## src/rtl/stb_gen_ctrl.sv

```systemverilog
// Sequencing controller for one strobe generator: reset, ready wait, period qualification, lock, drift watch.
// Build option: define STB_GEN_CTRL_AUTO_RELOCK_EN to re-acquire after drift (up to RETRY_MAX times) instead of failing.
//
// state     | meaning
// ----------+-----------------------------------------------------------
// IDLE      | generator off, waiting for start_i
// RESET_GEN | gen_rst_o held for RST_CYCLES cycles
// WAIT_RDY  | generator running, waiting for gen_rdy_i (bounded)
// SAMPLE    | qualifying consecutive strobe periods against TOL
// LOCKED    | strobe output enabled, period watched for drift
// FAIL      | stopped with fail_code_o, waiting for start_i
module stb_gen_ctrl #(
    parameter int T_CNT_WIDTH    = 32,
    parameter int RST_CYCLES     = 4,
    parameter int TIMEOUT_CYCLES = 1048576,
    parameter int STABLE_CNT     = 4,
    parameter int TOL            = 2,
    parameter int RETRY_MAX      = 3
) (
    input  logic                   clk_i,
    input  logic                   rst_i,
    input  logic                   start_i,
    input  logic                   abort_i,
    input  logic                   gen_rdy_i,
    input  logic                   gen_err_i,
    input  logic                   gen_stb_i,
    input  logic [T_CNT_WIDTH-1:0] gen_period_i,
    output logic                   gen_rst_o,
    output logic                   gen_run_o,
    output logic                   gen_oe_o,
    output logic                   busy_o,
    output logic                   locked_o,
    output logic                   fail_o,
    output logic [1:0]             fail_code_o,
    output logic [T_CNT_WIDTH-1:0] period_o
);

    localparam int RST_W   = (RST_CYCLES > 1) ? $clog2(RST_CYCLES) : 1;
    localparam int TO_W    = $clog2(TIMEOUT_CYCLES);
    localparam int MATCH_W = $clog2(STABLE_CNT + 1);

    localparam logic [RST_W-1:0]       RST_LOAD   = RST_W'(RST_CYCLES - 1);
    localparam logic [TO_W-1:0]        TO_LOAD    = TO_W'(TIMEOUT_CYCLES - 1);
    localparam logic [MATCH_W-1:0]     MATCH_LOCK = MATCH_W'(STABLE_CNT);
    localparam logic [T_CNT_WIDTH:0]   TOL_V      = (T_CNT_WIDTH + 1)'(TOL);

    localparam logic [1:0] CODE_TIMEOUT = 2'd1;
    localparam logic [1:0] CODE_GEN_ERR = 2'd2;
    localparam logic [1:0] CODE_DRIFT   = 2'd3;

    typedef enum logic [2:0] {
        S_IDLE,
        S_RESET_GEN,
        S_WAIT_RDY,
        S_SAMPLE,
        S_LOCKED,
        S_FAIL
    } state_t;

    typedef struct packed {
        logic rst;
        logic run;
        logic busy;
        logic locked;
        logic fail;
    } flags_t;

    function automatic flags_t flags_for(input state_t s);
        flags_t f;
        f = '0;
        case (s)
            S_RESET_GEN: begin f.rst = 1'b1; f.busy = 1'b1; end
            S_WAIT_RDY:  begin f.run = 1'b1; f.busy = 1'b1; end
            S_SAMPLE:    begin f.run = 1'b1; f.busy = 1'b1; end
            S_LOCKED:    begin f.run = 1'b1; f.locked = 1'b1; end
            S_FAIL:      f.fail = 1'b1;
            default:     f = '0;
        endcase
        return f;
    endfunction

    // Widened subtraction so 0 and all-ones periods compare without wrap.
    function automatic logic [T_CNT_WIDTH:0] abs_delta(input logic [T_CNT_WIDTH-1:0] a,
                                                        input logic [T_CNT_WIDTH-1:0] b);
        logic [T_CNT_WIDTH:0] d;
        d = {1'b0, a} - {1'b0, b};
        return d[T_CNT_WIDTH] ? ('0 - d) : d;
    endfunction

    state_t                 state;
    flags_t                 flags_q;
    logic [RST_W-1:0]       rst_cnt;
    logic [TO_W-1:0]        to_cnt;
    logic [MATCH_W-1:0]     match_cnt;
    logic                   have_prev;
    logic [T_CNT_WIDTH-1:0] prev_q;
    logic                   stb_q;
    logic                   edge_q;
    logic [T_CNT_WIDTH-1:0] sample_q;
    logic                   in_tol_prev;
    logic                   in_tol_lock;
    logic [MATCH_W-1:0]     match_inc;
`ifdef STB_GEN_CTRL_AUTO_RELOCK_EN
    localparam int RETRY_W = (RETRY_MAX > 0) ? $clog2(RETRY_MAX + 1) : 1;
    logic [RETRY_W-1:0]     retry_cnt;
`endif

    assign gen_rst_o = flags_q.rst;
    assign gen_run_o = flags_q.run;
    assign busy_o    = flags_q.busy;
    assign locked_o  = flags_q.locked;
    assign fail_o    = flags_q.fail;

    assign in_tol_prev = (abs_delta(sample_q, prev_q) <= TOL_V);
    assign in_tol_lock = (abs_delta(sample_q, period_o) <= TOL_V);
    assign match_inc   = match_cnt + MATCH_W'(1);

    // Strobe edge and its period are registered together; the FSM acts one cycle later.
    always_ff @(posedge clk_i) begin
        if (rst_i) begin
            stb_q    <= 1'b0;
            edge_q   <= 1'b0;
            sample_q <= '0;
        end else begin
            stb_q  <= gen_stb_i;
            edge_q <= gen_stb_i & ~stb_q;
            if (gen_stb_i && !stb_q) begin
                sample_q <= gen_period_i;
            end
        end
    end

    always_ff @(posedge clk_i) begin
        if (rst_i) begin
            state       <= S_IDLE;
            flags_q     <= '0;
            gen_oe_o    <= 1'b0;
            rst_cnt     <= '0;
            to_cnt      <= '0;
            match_cnt   <= '0;
            have_prev   <= 1'b0;
            prev_q      <= '0;
            period_o    <= '0;
            fail_code_o <= '0;
`ifdef STB_GEN_CTRL_AUTO_RELOCK_EN
            retry_cnt   <= '0;
`endif
        end else begin
            gen_oe_o <= 1'b0;
            if (abort_i) begin
                state       <= S_IDLE;
                flags_q     <= flags_for(S_IDLE);
                rst_cnt     <= '0;
                to_cnt      <= '0;
                match_cnt   <= '0;
                have_prev   <= 1'b0;
                prev_q      <= '0;
                fail_code_o <= '0;
`ifdef STB_GEN_CTRL_AUTO_RELOCK_EN
                retry_cnt   <= '0;
`endif
            end else begin
                case (state)
                    S_IDLE, S_FAIL: begin
                        if (start_i) begin
                            state       <= S_RESET_GEN;
                            flags_q     <= flags_for(S_RESET_GEN);
                            rst_cnt     <= RST_LOAD;
                            fail_code_o <= '0;
`ifdef STB_GEN_CTRL_AUTO_RELOCK_EN
                            retry_cnt   <= '0;
`endif
                        end
                    end

                    S_RESET_GEN: begin
                        if (rst_cnt == '0) begin
                            state   <= S_WAIT_RDY;
                            flags_q <= flags_for(S_WAIT_RDY);
                            to_cnt  <= TO_LOAD;
                        end else begin
                            rst_cnt <= rst_cnt - RST_W'(1);
                        end
                    end

                    S_WAIT_RDY: begin
                        if (gen_err_i) begin
                            state       <= S_FAIL;
                            flags_q     <= flags_for(S_FAIL);
                            fail_code_o <= CODE_GEN_ERR;
                        end else if (gen_rdy_i) begin
                            state     <= S_SAMPLE;
                            flags_q   <= flags_for(S_SAMPLE);
                            to_cnt    <= TO_LOAD;
                            match_cnt <= '0;
                            have_prev <= 1'b0;
                        end else if (to_cnt == '0) begin
                            state       <= S_FAIL;
                            flags_q     <= flags_for(S_FAIL);
                            fail_code_o <= CODE_TIMEOUT;
                        end else begin
                            to_cnt <= to_cnt - TO_W'(1);
                        end
                    end

                    S_SAMPLE: begin
                        if (gen_err_i) begin
                            state       <= S_FAIL;
                            flags_q     <= flags_for(S_FAIL);
                            fail_code_o <= CODE_GEN_ERR;
                        end else if (edge_q) begin
                            to_cnt    <= TO_LOAD;
                            prev_q    <= sample_q;
                            have_prev <= 1'b1;
                            if (!have_prev || !in_tol_prev) begin
                                match_cnt <= '0;
                            end else if (match_inc == MATCH_LOCK) begin
                                match_cnt <= '0;
                                period_o  <= sample_q;
                                state     <= S_LOCKED;
                                flags_q   <= flags_for(S_LOCKED);
                            end else begin
                                match_cnt <= match_inc;
                            end
                        end else if (to_cnt == '0) begin
                            state       <= S_FAIL;
                            flags_q     <= flags_for(S_FAIL);
                            fail_code_o <= CODE_TIMEOUT;
                        end else begin
                            to_cnt <= to_cnt - TO_W'(1);
                        end
                    end

                    S_LOCKED: begin
                        if (gen_err_i) begin
                            state       <= S_FAIL;
                            flags_q     <= flags_for(S_FAIL);
                            fail_code_o <= CODE_GEN_ERR;
                        end else if (edge_q && !in_tol_lock) begin
`ifdef STB_GEN_CTRL_AUTO_RELOCK_EN
                            if (retry_cnt == RETRY_W'(RETRY_MAX)) begin
                                state       <= S_FAIL;
                                flags_q     <= flags_for(S_FAIL);
                                fail_code_o <= CODE_DRIFT;
                            end else begin
                                state     <= S_RESET_GEN;
                                flags_q   <= flags_for(S_RESET_GEN);
                                rst_cnt   <= RST_LOAD;
                                retry_cnt <= retry_cnt + RETRY_W'(1);
                            end
`else
                            state       <= S_FAIL;
                            flags_q     <= flags_for(S_FAIL);
                            fail_code_o <= CODE_DRIFT;
`endif
                        end else begin
                            gen_oe_o <= 1'b1;
                        end
                    end

                    default: begin
                        state   <= S_IDLE;
                        flags_q <= flags_for(S_IDLE);
                    end
                endcase
            end
        end
    end

endmodule
```

## config.mk

```make
export PLATFORM = ihp-sg13g2
export DESIGN_NAME = stb_gen_ctrl
export DESIGN_NICKNAME = d
export VERILOG_FILES = /design/src/rtl/stb_gen_ctrl.sv
export SDC_FILE = /design/constraint.sdc
export NUM_CORES = 1
export LEC_CHECK = 0
export BUFFER_PORTS_ARGS = -buffer_cell sg13g2_buf_4
export CAP_MARGIN = 30
export CORE_ASPECT_RATIO = 1.75
export CORE_MARGIN = 24
export CORE_UTILIZATION = 25
export DETAILED_ROUTE_END_ITERATION = 7
export PLACE_DENSITY = 0.44
export SKIP_LAST_GASP = 1
export SYNTH_ARGS = -nofsm -noshare
export SYNTH_HDL_FRONTEND = slang
export SYNTH_SLANG_ARGS = --single-unit
```

## constraint.sdc

```tcl
create_clock -name clk_i -period 9.2 [get_ports clk_i]
set_clock_uncertainty 0.05 [all_clocks]
set_input_delay 0.46 -clock clk_i [delete_from_list [all_inputs] [get_ports clk_i]]
set_output_delay 0.46 -clock clk_i [all_outputs]
set_load 0.01 [all_outputs]
```

---- After elaboration in Yosys (flattened, before gate mapping) ----
Cells that the tools add are included.
cells by class
  add/subtract/negate cells ............... 7
  multipliers ............................. 0
  divide/modulo/power cells ............... 0
  $lt $le $gt $ge ......................... 2
  equality and inequality tests ........... 18
  shift-type cells ........................ 0
  mux-type cells .......................... 58
  bitwise logic cells ..................... 6
  reductions and logical operators ........ 24
operators with widths
  operator               number
  $mux 20                6
  $le 33x2->1 const B    2
  $mux 33                2
  $sub 1x33->33 const A  2
  $sub 32x32->33         2
  $pmux 20 s3            1
  $mux 5                 11
  $mux 3                 17
  $pmux 5 s5             1
  $logic_not 20->1       1
  $mux 2                 10
  $sub 20x1->20 const B  1
  $pmux 3 s5             1
  $reduce_and 5->1       3
  $ne 2x2->1 const B     7
  $eq 3x3->1 const B     3
  $ne 3x3->1 const B     3
  $ne 4x4->1 const B     2
  $pmux 2 s4             1
  $eq 3x2->1 const B     2
  $pmux 3 s2             1
  $reduce_and 3->1       2
  $reduce_and 6->1       1
  $mux 1                 5
  other kinds (18)       28
storage, ports and cells
  flip-flop bits (word level) ............. 135
  latch bits .............................. 0
  bits in writable memories ............... 0
  bits in read-only memories .............. 0
  input bits .............................. 39
  output and inout port bits .............. 40
  word-level logic and storage cells ...... 132
  memories ................................ 0

---- Depth between registers and ports, before layout ----
Gate-level depths: netlist (run 1).
  depth after elaboration ................. 10
  mapped depth ............................ 23

---- Least setup slack after synthesis (run 1) ----
Ideal clock, no wire load.
  path type ............................... reg2reg
  start ................................... reg period_o[10]
  end ..................................... reg flags_q (netlist bit fail_o)
  library setup time ...................... 0.138 ns
  data arrival time ....................... 2.731 ns
  required time ........................... 9.012 ns
  slack ................................... 6.282 ns
  stages on the path, launching flop included .. 21
  path through ............................ dfrbpq_1 -> buf_4 -> xnor2_1 -> buf_2 -> nand3b_1 -> buf_1 -> or2_1 -> or4_1 -> buf_1 -> nor4_1 -> nor3_2 -> xnor2_1 -> nand3_1 -> nor4_2 -> a21o_2 -> a221oi_1 -> a221oi_1 -> and4_1 -> buf_8 -> nor3_2 -> a221oi_1
on the way
  longest elaborated chain between the ends .. 8
RTL lines
  what                            RTL line  text
  start: declaration              35        output logic [T_CNT_WIDTH-1:0] period_o
  start signal: assignment        219       period_o <= sample_q;
  $sub 32x32->33 (*)              86        d = {1'b0, a} - {1'b0, b};
  $sub 1x33->33                   87        return d[T_CNT_WIDTH] ? ('0 - d) : d;
  $mux 33 (*)                     87
  $le 33x2->1 (*)                 115       assign in_tol_lock = (abs_delta(sample_q, period_o) <= TOL_V);
  $logic_not 1->1 (*)             239       end else if (edge_q && !in_tol_lock) begin
  $logic_and 1x1->1 (*)           239
  $ne 3x3->1 (no line) (*)        n/a
  $reduce_and 5->1 (no line) (*)  n/a
  end signal: assignment          237       flags_q <= flags_for(S_FAIL);
  end signal: assignment          253       flags_q <= flags_for(S_FAIL);
  end signal: assignment          263       flags_q <= flags_for(S_IDLE);
  end: declaration                91        flags_t flags_q;
Every way passes the cells marked *; elsewhere a longest branch is shown, timed or not.
A chain may end at the register's enable or synchronous reset.

---- Worst setup path in the final report (run 1) ----
  start ................................... reg sample_q[10]
  end ..................................... reg period_o[6]
on the way
  longest elaborated chain between the ends .. 8
RTL lines
  what                            RTL line  text
  start: declaration              99        logic [T_CNT_WIDTH-1:0] sample_q;
  start signal: assignment        128       sample_q <= gen_period_i;
  $sub 32x32->33 (*)              86
  $sub 1x33->33                   87
  $mux 33 (*)                     87
  $le 33x2->1 (*)                 114       assign in_tol_prev = (abs_delta(sample_q, prev_q) <= TOL_V);
  $logic_not 1->1 (*)             215       if (!have_prev || !in_tol_prev) begin
  $logic_or 1x1->1 (*)            215
  $not 1->1 (no line) (*)         n/a
  $reduce_and 6->1 (no line) (*)  n/a
Marks and branches as above.

==> results of run 1 <==
## critical path: stages (launching register included)
cell	delay (ns)
dfrbpq_1	0.29
buf_1	0.20
nor2b_1	0.26
o21ai_1	0.14
a221oi_1	0.21
nand4_1	0.38
a221oi_1	0.48
nor2b_1	0.25
mux2_1	0.14
a21oi_1	0.06
or4_1	0.19
mux2_1	0.14
nor4_2	0.21
nand3b_1	0.47
buf_1	0.28
buf_1	0.24
mux2_1	0.18
nor2b_1	0.09
## cell usage after synthesis (all sizes together)
library cell and n:
a221oi 56, dfrbpq 135, and4 11, nor2 145
and3 12, inv 54, nand3b 17, tiehi 1
xor2 34, nor2b 130, or3 17, nand4 41
nand2b 114, nor3 68, mux2 51, buf 258
xnor2 56, and2 42, o21ai 141, nand3 69
or4 13, a21oi 173, nor4 31, or2 38
nand2 250, a21o 31, a22oi 26
## cell families after synthesis
group           Yosys count
xor+xnor                 90
buf+inv                 312
other cells               1
compound gates          427
mux                      51
flops                   135
simple gates            998
## layout make-up
type                       instances  area, um2  area share
multi-input combinational       1566      15530      0.5645
sequential                       135       6613      0.2403
clock buffer                      49       2223     0.08077
timing repair buffer             175       1836     0.06672
tie                              135      979.8     0.03560
inverter                          54      295.7     0.01075
clock inverter                     7      38.10    0.001385
## flip-flops by register name, summed over array words and instances, names as in the netlist
name         flops
period_o        32
prev_q          32
sample_q        32
to_cnt          20
match_cnt        3
state            3
fail_code_o      2
rst_cnt          2
busy_o           1
edge_q           1
fail_o           1
gen_oe_o         1
gen_rst_o        1
gen_run_o        1
have_prev        1
locked_o         1
stb_q            1
## per-stage QoR
stage	power, uW	area (um2)
after CTS	2295	27520
final	2282	27520
after floorplan	1143	26500
after global routing	2370	27520
after detailed placement	1215	25260
after global placement	1213	25260
## routing by layer
metal,GRT usage,wire (um)
Metal5,0,0
Metal4,0.003899,3207
Metal2,0.1734,38220
Metal3,0.08476,24580
## path summary, 6_finish.rpt
kind / endpoint / depth (start not counted)
max: period_o[6]$_SDFFE_PP0P_ / 17
min: match_cnt[2]$_SDFFE_PP0P_ / 2
max reg2reg: period_o[6]$_SDFFE_PP0P_ / 17
min reg2reg: match_cnt[2]$_SDFFE_PP0P_ / 2
## power by group
part / switching (uW) / internal, uW
registers: 11.4 / 812
logic: 242 / 146
clock network: 293 / 773
==> impl_metrics.toml, run 1 <==
[cells_and_area]
fin_util = 0.2716
syn2layout_area_growth_pct = 7.804
final_cell_mix = "nand2_1, a21oi_1, o21ai_1"
post_layout_nonfiller_instances = 2121
drive_gt1_frac = 0.07732
layout_commonest_cell = "nand2_1"
antenna_cells = 0
nets = 2155
fillers = 7145

[clock_tree]
h-tree-depth = 5
cts-resized-gates = 0
clock_latency_ns = 0.30
ctsHoldBuffers = 0
postCtsSetupBuffers = 0
clk_pin_slew_ns = 0.02
clock_sinks = 135
cts_tree = "built"
cts_root_buffer = "buf_16"
clock_path_buffers = 3
numCtsBuffers = 49

[routing]
drtAntennaViolNets = 0
drt-total-wl_um = 66010
drt-wirelength-per-cell_um = 31.12
dr.pass1.iters = 5
vias = 13757
routed_via_density = 6.486
initialDrtViolationCount = 771
drc_errors = 0

[yosys]
syn_inst = 2014
syn_area_per_cell_um2 = 12.67
yosysTopAreaCell = "dfrbpq_1"
synth_cell_types = 44
synth_warnings = 1
synth_simple_gate_area_frac = 0.3508
synth_area_leaders = "dfrbpq_1, nand2_1, a21oi_1, o21ai_1, nor2b_1"
ys_ff_latch = 135
synth_xor_area_frac = 0.05118
yosysTopAreaCellShare = 0.2591
synth_comb_area_leader = "simple AND/OR/NAND/NOR gates"
synth_area_mm2 = 0.02553
yosysSeqAreaShare = 0.2591
muxShareOfSynthArea = 0.03632
synth-compound-area-share = 0.1702

[power]
vdd_ir_drop_max_v = 0.002163
powerDensity_mw_per_mm2 = 82.92
leakage_uw = 4.706

[sta]
finalHoldWorstSlack_ns = 0.2253
fin_crit_ns = 4.413
fmax_mhz = 226.6
setup_viol = 0
worst_slack_ns = 4.787
hold_viol_final = 0
drv_fanout = 1
worst_pin_slew_ns = 0.7787
slew_headroom = 0.6894
setup_tns_ns = 0
period_share = 0.4797
drv_slew = 0
grt_setup_unrepaired = "no"

[die]
dieArea_mm2 = 0.1363
fp.coreArea_mm2 = 0.1013
die_x_um = 289.6
num_rows = 111
start_util = 0.2520
taps = 0
die_height_um = 470.7
ios = 79

[place]
dp_hpwl_um = 54320
portBuffers = 78
pre_cts_slack_ns = 4.768
gp_congestion = 0.4897
placed_cells = 2065

[grt]
grt_pass1_vias = 13492
grt-ovfl-total = 0
grt_start_max_net_pins = 17
antenna_found_initial = 1
grt_pass1_wl_um = 98220
grt_use_total = 0.06310

[min_path]
hp-start = "match_cnt[2]$_SDFFE_PP0P_"
hold_class = "reg2reg"

[status]
outcome = "complete, but fails checks"
violations = "max-fanout violations"

[worst_setup_path]
arrival_ns = 4.53
critPathCaptureType = "flip-flop"
r2r_slack_ns = 4.79
crit_path_max_fanout = 8
crit_path_start = "sample_q[10]$_SDFFE_PP0P_"
crit_type = "reg2reg"
r2r_start = "sample_q[10]$_SDFFE_PP0P_"
cp_data_required_time_ns = 9.32
crit_path_start_kind = "flip-flop"

[run]
cap_violations = 0
(Power assumes the default switching activity.)
==> inputs of run 2 (changes only) <==
clock period = 4.6 ns   (was 9.2 ns; I/O delays follow)
==> run 2 against run 1 <==
- non-clock buffer count is 14 higher
- largest cell class unchanged
- first-iteration DRC count is 13% higher
- die area did not move
- the run still ends with max-fanout violations unresolved
==> impl_metrics.toml, run 2 (synthesized netlist as in run 1, its figures left out) <==
[status]
outcome = "complete, but fails checks"
violations = "max-fanout violations"

[die]
fp.coreArea_mm2 = 0.1013
taps = 0
num_rows = 111
ios = 79
die_x_um = 289.6
start_util = 0.2520
die_height_um = 470.7
dieArea_mm2 = 0.1363

[worst_setup_path]
crit_path_start_kind = "flip-flop"
crit_type = "reg2reg"
critPathMaxStageDelay_ns = 0.33
r2r_end = "fail_o$_SDFFE_PP0P_"
critical_path.cell_chain = "buf_1 -> xnor2_1 -> nand3b_1 -> nor4_1 -> nand4_1 -> nand4_1 -> nand4_1 -> and2_1 -> xnor2_1 -> o21ai_1 -> a221oi_1 -> nand4_1 -> nor4_1 -> buf_1 -> and4_1 -> nor3_2 -> a221oi_1"
r2r_start = "sample_q[9]$_SDFFE_PP0P_"
arrival_ns = 4.12
crit_path_max_fanout = 8
cp_data_required_time_ns = 4.71
r2r_slack_ns = 0.59
critPathSlowestCell = "nand4_1"
worst_r2r_path_depth = 17
critPathCaptureType = "flip-flop"
cp_common_cell = "nand4_1"

[power]
internal-power_uw = 3468
leakage_uw = 4.696
powerDensity_mw_per_mm2 = 164.0
p_seq_frac = 0.363
comb_power_share = 0.172
switching_share = 0.2356
p_sw_uw = 1071
vdd_ir_drop_max_v = 0.002550
clock_power_share = 0.465

[clock_tree]
clock_latency_ns = 0.30
clk_pin_slew_ns = 0.02
ctsHoldBuffers = 6
cts-resized-gates = 0
cts_tree = "built"
postCtsSetupBuffers = 0
clock_sinks = 135
h-tree-depth = 5
cts_root_buffer = "buf_16"
clock_path_buffers = 3
numCtsBuffers = 49

[routing]
initialDrtViolationCount = 872
drc_errors = 0
drt-wirelength-per-cell_um = 30.98
drtAntennaViolNets = 0
routed_via_density = 6.501
metal3WireLength_um = 24430
drt-total-wl_um = 66140
dr.pass1.iters = 5
wl_metal4_um = 3839
wl_metal2_um = 37830
dr.max_layer_used = "Metal5"
vias = 13880

[run]
cap_violations = 0

[cells_and_area]
layout_commonest_cell = "nand2_1"
final_cell_mix = "nand2_1, a21oi_1, o21ai_1"
reg_top3 = "period_o: 32 flops, prev_q: 32 flops, sample_q: 32 flops"
syn2layout_area_growth_pct = 8.529
nets = 2169
fillers = 7138
drive_gt1_frac = 0.07822
antenna_cells = 0

[place]
gp_congestion = 0.4839
dp_hpwl_um = 55140
portBuffers = 78

[sta]
drv_slew = 0
fin_crit_ns = 4.012
worst_pin_slew_ns = 0.5364
slew_headroom = 0.7861
drv_fanout = 1
setup_viol = 0
fmax_mhz = 249.3
grt_setup_unrepaired = "no"
finalHoldWorstSlack_ns = 0.05472
period_share = 0.8722
hold_viol_final = 0
setup_tns_ns = 0

[grt]
grt_pass1_wl_um = 98270
antenna_found_initial = 0
grt_start_max_net_pins = 17
grt_pass1_vias = 13359
grt_use_total = 0.06339
grt-ovfl-total = 0

[min_path]
whs_endpoint = "sample_q[27]$_SDFFE_PP0P_"
hold_class = "in2reg"
hp-start = "gen_period_i[27]"
min_path_cells = 3
==> run 2: power by group through the flow <==
stage	combinational, uW	sequential [uW]	clock [uW]
CTS	781	1650	2130
global route	868	1650	2200
floorplan	643	1640	0
detailed placement	773	1660	0
finish	780	1650	2110
global placement	767	1660	0
==> run 2: layer usage <==
metal   GRT usage  vias up
Metal3    0.08357      423
Metal2     0.1760     6441
Metal5          0        -
Metal1          -     7010
Metal4   0.004087        6
==> run 2: per-stage QoR <==
stage / total power [uW] / setup WS [ns] / cells / area (um2) / utilization
global route: 4718 / 0.1376 / 2135 / 27700 / 0.2735
global placement: 2428 / 0.6067 / 2071 / 25310 / 0.2499
detailed placement: 2435 / 0.5719 / 2071 / 25310 / 0.2499
finish: 4543 / 0.5881 / 2135 / 27700 / 0.2735
floorplan: 2286 / 1.682 / 2148 / 26500 / -
CTS: 4566 / 0.5637 / 2133 / 27670 / 0.2732
==> run 2: layout make-up <==
cell class              count  area [um2]  share of cell area
clock buffers              49        2223             0.08023
flip-flops and latches    135        6613              0.2387
inverters                  54       295.7             0.01068
multi-input cells        1566       15530              0.5607
tie cells                 135       979.8             0.03537
repair buffers            189        2021             0.07296
clock inverters             7       38.10            0.001375
==> run 2: worst max-delay path by stage <==
stage                              startpoint                endpoint  slack [ns]  cells past startpoint
floorplan           period_o[10]$_SDFFE_PP0P_     fail_o$_SDFFE_PP0P_        1.68                     20
global placement     period_o[8]$_SDFFE_PP0P_   locked_o$_SDFFE_PP0P_        0.61                     16
detailed placement   sample_q[9]$_SDFFE_PP0P_     fail_o$_SDFFE_PP0P_        0.57                     17
CTS                 sample_q[10]$_SDFFE_PP0P_  gen_run_o$_SDFFE_PP0P_        0.56                     17
global route         sample_q[9]$_SDFFE_PP0P_     fail_o$_SDFFE_PP0P_        0.14                     17
finish               sample_q[9]$_SDFFE_PP0P_     fail_o$_SDFFE_PP0P_        0.59                     17
==> run 2: critical path, delay by kind of cell (launching register included) <==
kind            cells  cell delay [ns]
buf+inv             2             0.48
xor+xnor            2             0.37
compound gates      3             0.42
simple gates       10             2.28
flops               1             0.28
==> inputs of run 3 (changes only) <==
CELL_PAD_IN_SITES_DETAIL_PLACEMENT = 0   (was unset)
CELL_PAD_IN_SITES_GLOBAL_PLACEMENT = 1   (was unset)
PLACE_DENSITY = 0.52   (was 0.44)
==> run 3 against run 2 <==
- the flow still finishes with violations (max-fanout violations)
- first-iteration DRC count decreased by 5.5%
- fmax shrank 4.6%
- wire length increased by 3.3%
- worst setup slack worse by 0.20 ns
- sequential power about the same
- largest cell class unchanged
==> impl_metrics.toml, run 3 (synthesized netlist as in run 1, its figures left out) <==
[power]
clock_power_share = 0.463
p_sw_uw = 1088
p_seq_frac = 0.361
internal-power_uw = 3478
vdd_ir_drop_max_v = 0.002721
comb_power_share = 0.175
powerDensity_mw_per_mm2 = 163.1
leakage_uw = 4.678
design_power_total_uw = 4571
switching_share = 0.2380

[sta]
fin_crit_ns = 4.207
grt_setup_unrepaired = "no"
fmax_mhz = 237.7
drv_fanout = 1
setup_viol = 0
slew_headroom = 0.7991
setup_tns_ns = 0
drv_slew = 0
hold_viol_final = 0
worst_pin_slew_ns = 0.5036
period_share = 0.9146

[worst_setup_path]
critPathSlowestCell = "nand4_1"
critical_path_buf_inv_count = 2
critical_path.cell_chain = "buf_1 -> xnor2_1 -> nand3b_1 -> nor4_1 -> nand4_1 -> nand3_1 -> nand2_1 -> xor2_1 -> nand3_1 -> nor4_2 -> a21o_2 -> a22oi_1 -> a221oi_1 -> buf_1 -> and4_1 -> nor3_2 -> a221oi_1"
critPathCaptureType = "flip-flop"
r2r_slack_ns = 0.39
critPathMaxStageDelay_ns = 0.37
crit_path_max_fanout = 8
arrival_ns = 4.32
cp_data_required_time_ns = 4.71
crit_path_start_kind = "flip-flop"
crit_type = "reg2reg"
crit_family = "simple AND/OR/NAND/NOR gates"

[place]
portBuffers = 78
dp_hpwl_um = 56960
gp_congestion = 0.4840
placed_cells = 2070

[min_path]
hold_class = "in2reg"

[cells_and_area]
reg_top3 = "period_o: 32 flops, prev_q: 32 flops, sample_q: 32 flops"
final_cell_mix = "nand2_1, a21oi_1, o21ai_1"
layout_commonest_cell = "nand2_1"
antenna_cells = 0
fin_util = 0.2766
post_layout_nonfiller_instances = 2155
nets = 2189
drive_gt1_frac = 0.07981
fillers = 7156
syn2layout_area_growth_pct = 9.759

[grt]
grt_start_max_net_pins = 17
grt-ovfl-total = 0
grt_pass1_wl_um = 101400
antenna_found_initial = 1
grt_use_total = 0.06565
grt_pass1_vias = 13598

[routing]
drt-wirelength-per-cell_um = 31.71
metal3WireLength_um = 24520
dr.pass1.iters = 5
dr.max_layer_used = "Metal5"
wl_metal2_um = 40980
wl_metal4_um = 2831
drt-total-wl_um = 68340
initialDrtViolationCount = 824
routed_via_density = 6.460
vias = 13921
drtAntennaViolNets = 0
drc_errors = 0

[die]
taps = 0
num_rows = 111
ios = 79
dieArea_mm2 = 0.1363
die_height_um = 470.7
start_util = 0.2520
die_x_um = 289.6
fp.coreArea_mm2 = 0.1013

[clock_tree]
clock_latency_ns = 0.30
cts-resized-gates = 0
clock_path_buffers = 3
cts_root_buffer = "buf_16"
numCtsBuffers = 49
h-tree-depth = 5
cts_tree = "built"
clk_pin_slew_ns = 0.02
clock_sinks = 135

[status]
outcome = "complete, but fails checks"
violations = "max-fanout violations"

[run]
cap_violations = 0
[run 3: worst reg2reg max path, delay by kind of cell (launching register included)]
family	cells	stage delay [ns]
AND/OR/NAND/NOR	9	2.03
AO/OA/AOI/OAI	4	0.76
XOR/XNOR	2	0.51
buffers and inverters	2	0.42
flip-flops	1	0.27
[run 3: stage by stage]
stage	setup slack [ns]	hold WS, ns	instance area, um2
5_1_grt	0.008715	0.001527	28020
3_5_place_dp	0.09656	0.2208	25310
4_1_cts	0.09041	0.0006661	27860
6_report	0.3929	0.06484	28020
3_3_place_gp	0.1038	0.2197	25310
2_1_floorplan	1.682	0.1897	26500
[run 3: metal layers]
layer,GRT usage,up-vias
Metal1,-,7068
Metal2,0.1881,6504
Metal3,0.08320,345
Metal4,0.002683,4
Metal5,0,-
[run 3: timing repair]
| action | 4_1_cts | 5_1_grt |
|---|---|---|
| endpoints found under the setup margin | 0 | 13 |
| hold buffers | 18 | 7 |
| setup buffers | 0 | 4 |
| endpoints found under the hold margin | 18 | 7 |
[run 3: final cells by class]
| cell class | instances | area, um2 | share of cell area |
|---|---|---|---|
| inverters | 54 | 295.7 | 0.01056 |
| repair buffers | 209 | 2335 | 0.08334 |
| multi-input cells | 1566 | 15530 | 0.5544 |
| flip-flops and latches | 135 | 6613 | 0.2360 |
| tie cells | 135 | 979.8 | 0.03497 |
| clock buffers | 49 | 2223 | 0.07933 |
| clock inverters | 7 | 38.10 | 0.001360 |
[run 3: worst paths after layout]
kind | cells after the start | endpoint | start
max reg2reg | 17 | fail_o$_SDFFE_PP0P_ | sample_q[9]$_SDFFE_PP0P_
max | 17 | fail_o$_SDFFE_PP0P_ | sample_q[9]$_SDFFE_PP0P_
min reg2reg | 2 | match_cnt[2]$_SDFFE_PP0P_ | match_cnt[2]$_SDFFE_PP0P_
min | 3 | sample_q[14]$_SDFFE_PP0P_ | gen_period_i[14]
[run 3: power by group through the flow]
stage	clock (uW)	sequential [uW]	combinational, uW
4_1_cts	2150	1650	797
3_3_place_gp	0	1660	785
5_1_grt	2210	1660	895
6_report	2120	1650	802
3_5_place_dp	0	1660	783
2_1_floorplan	0	1640	643
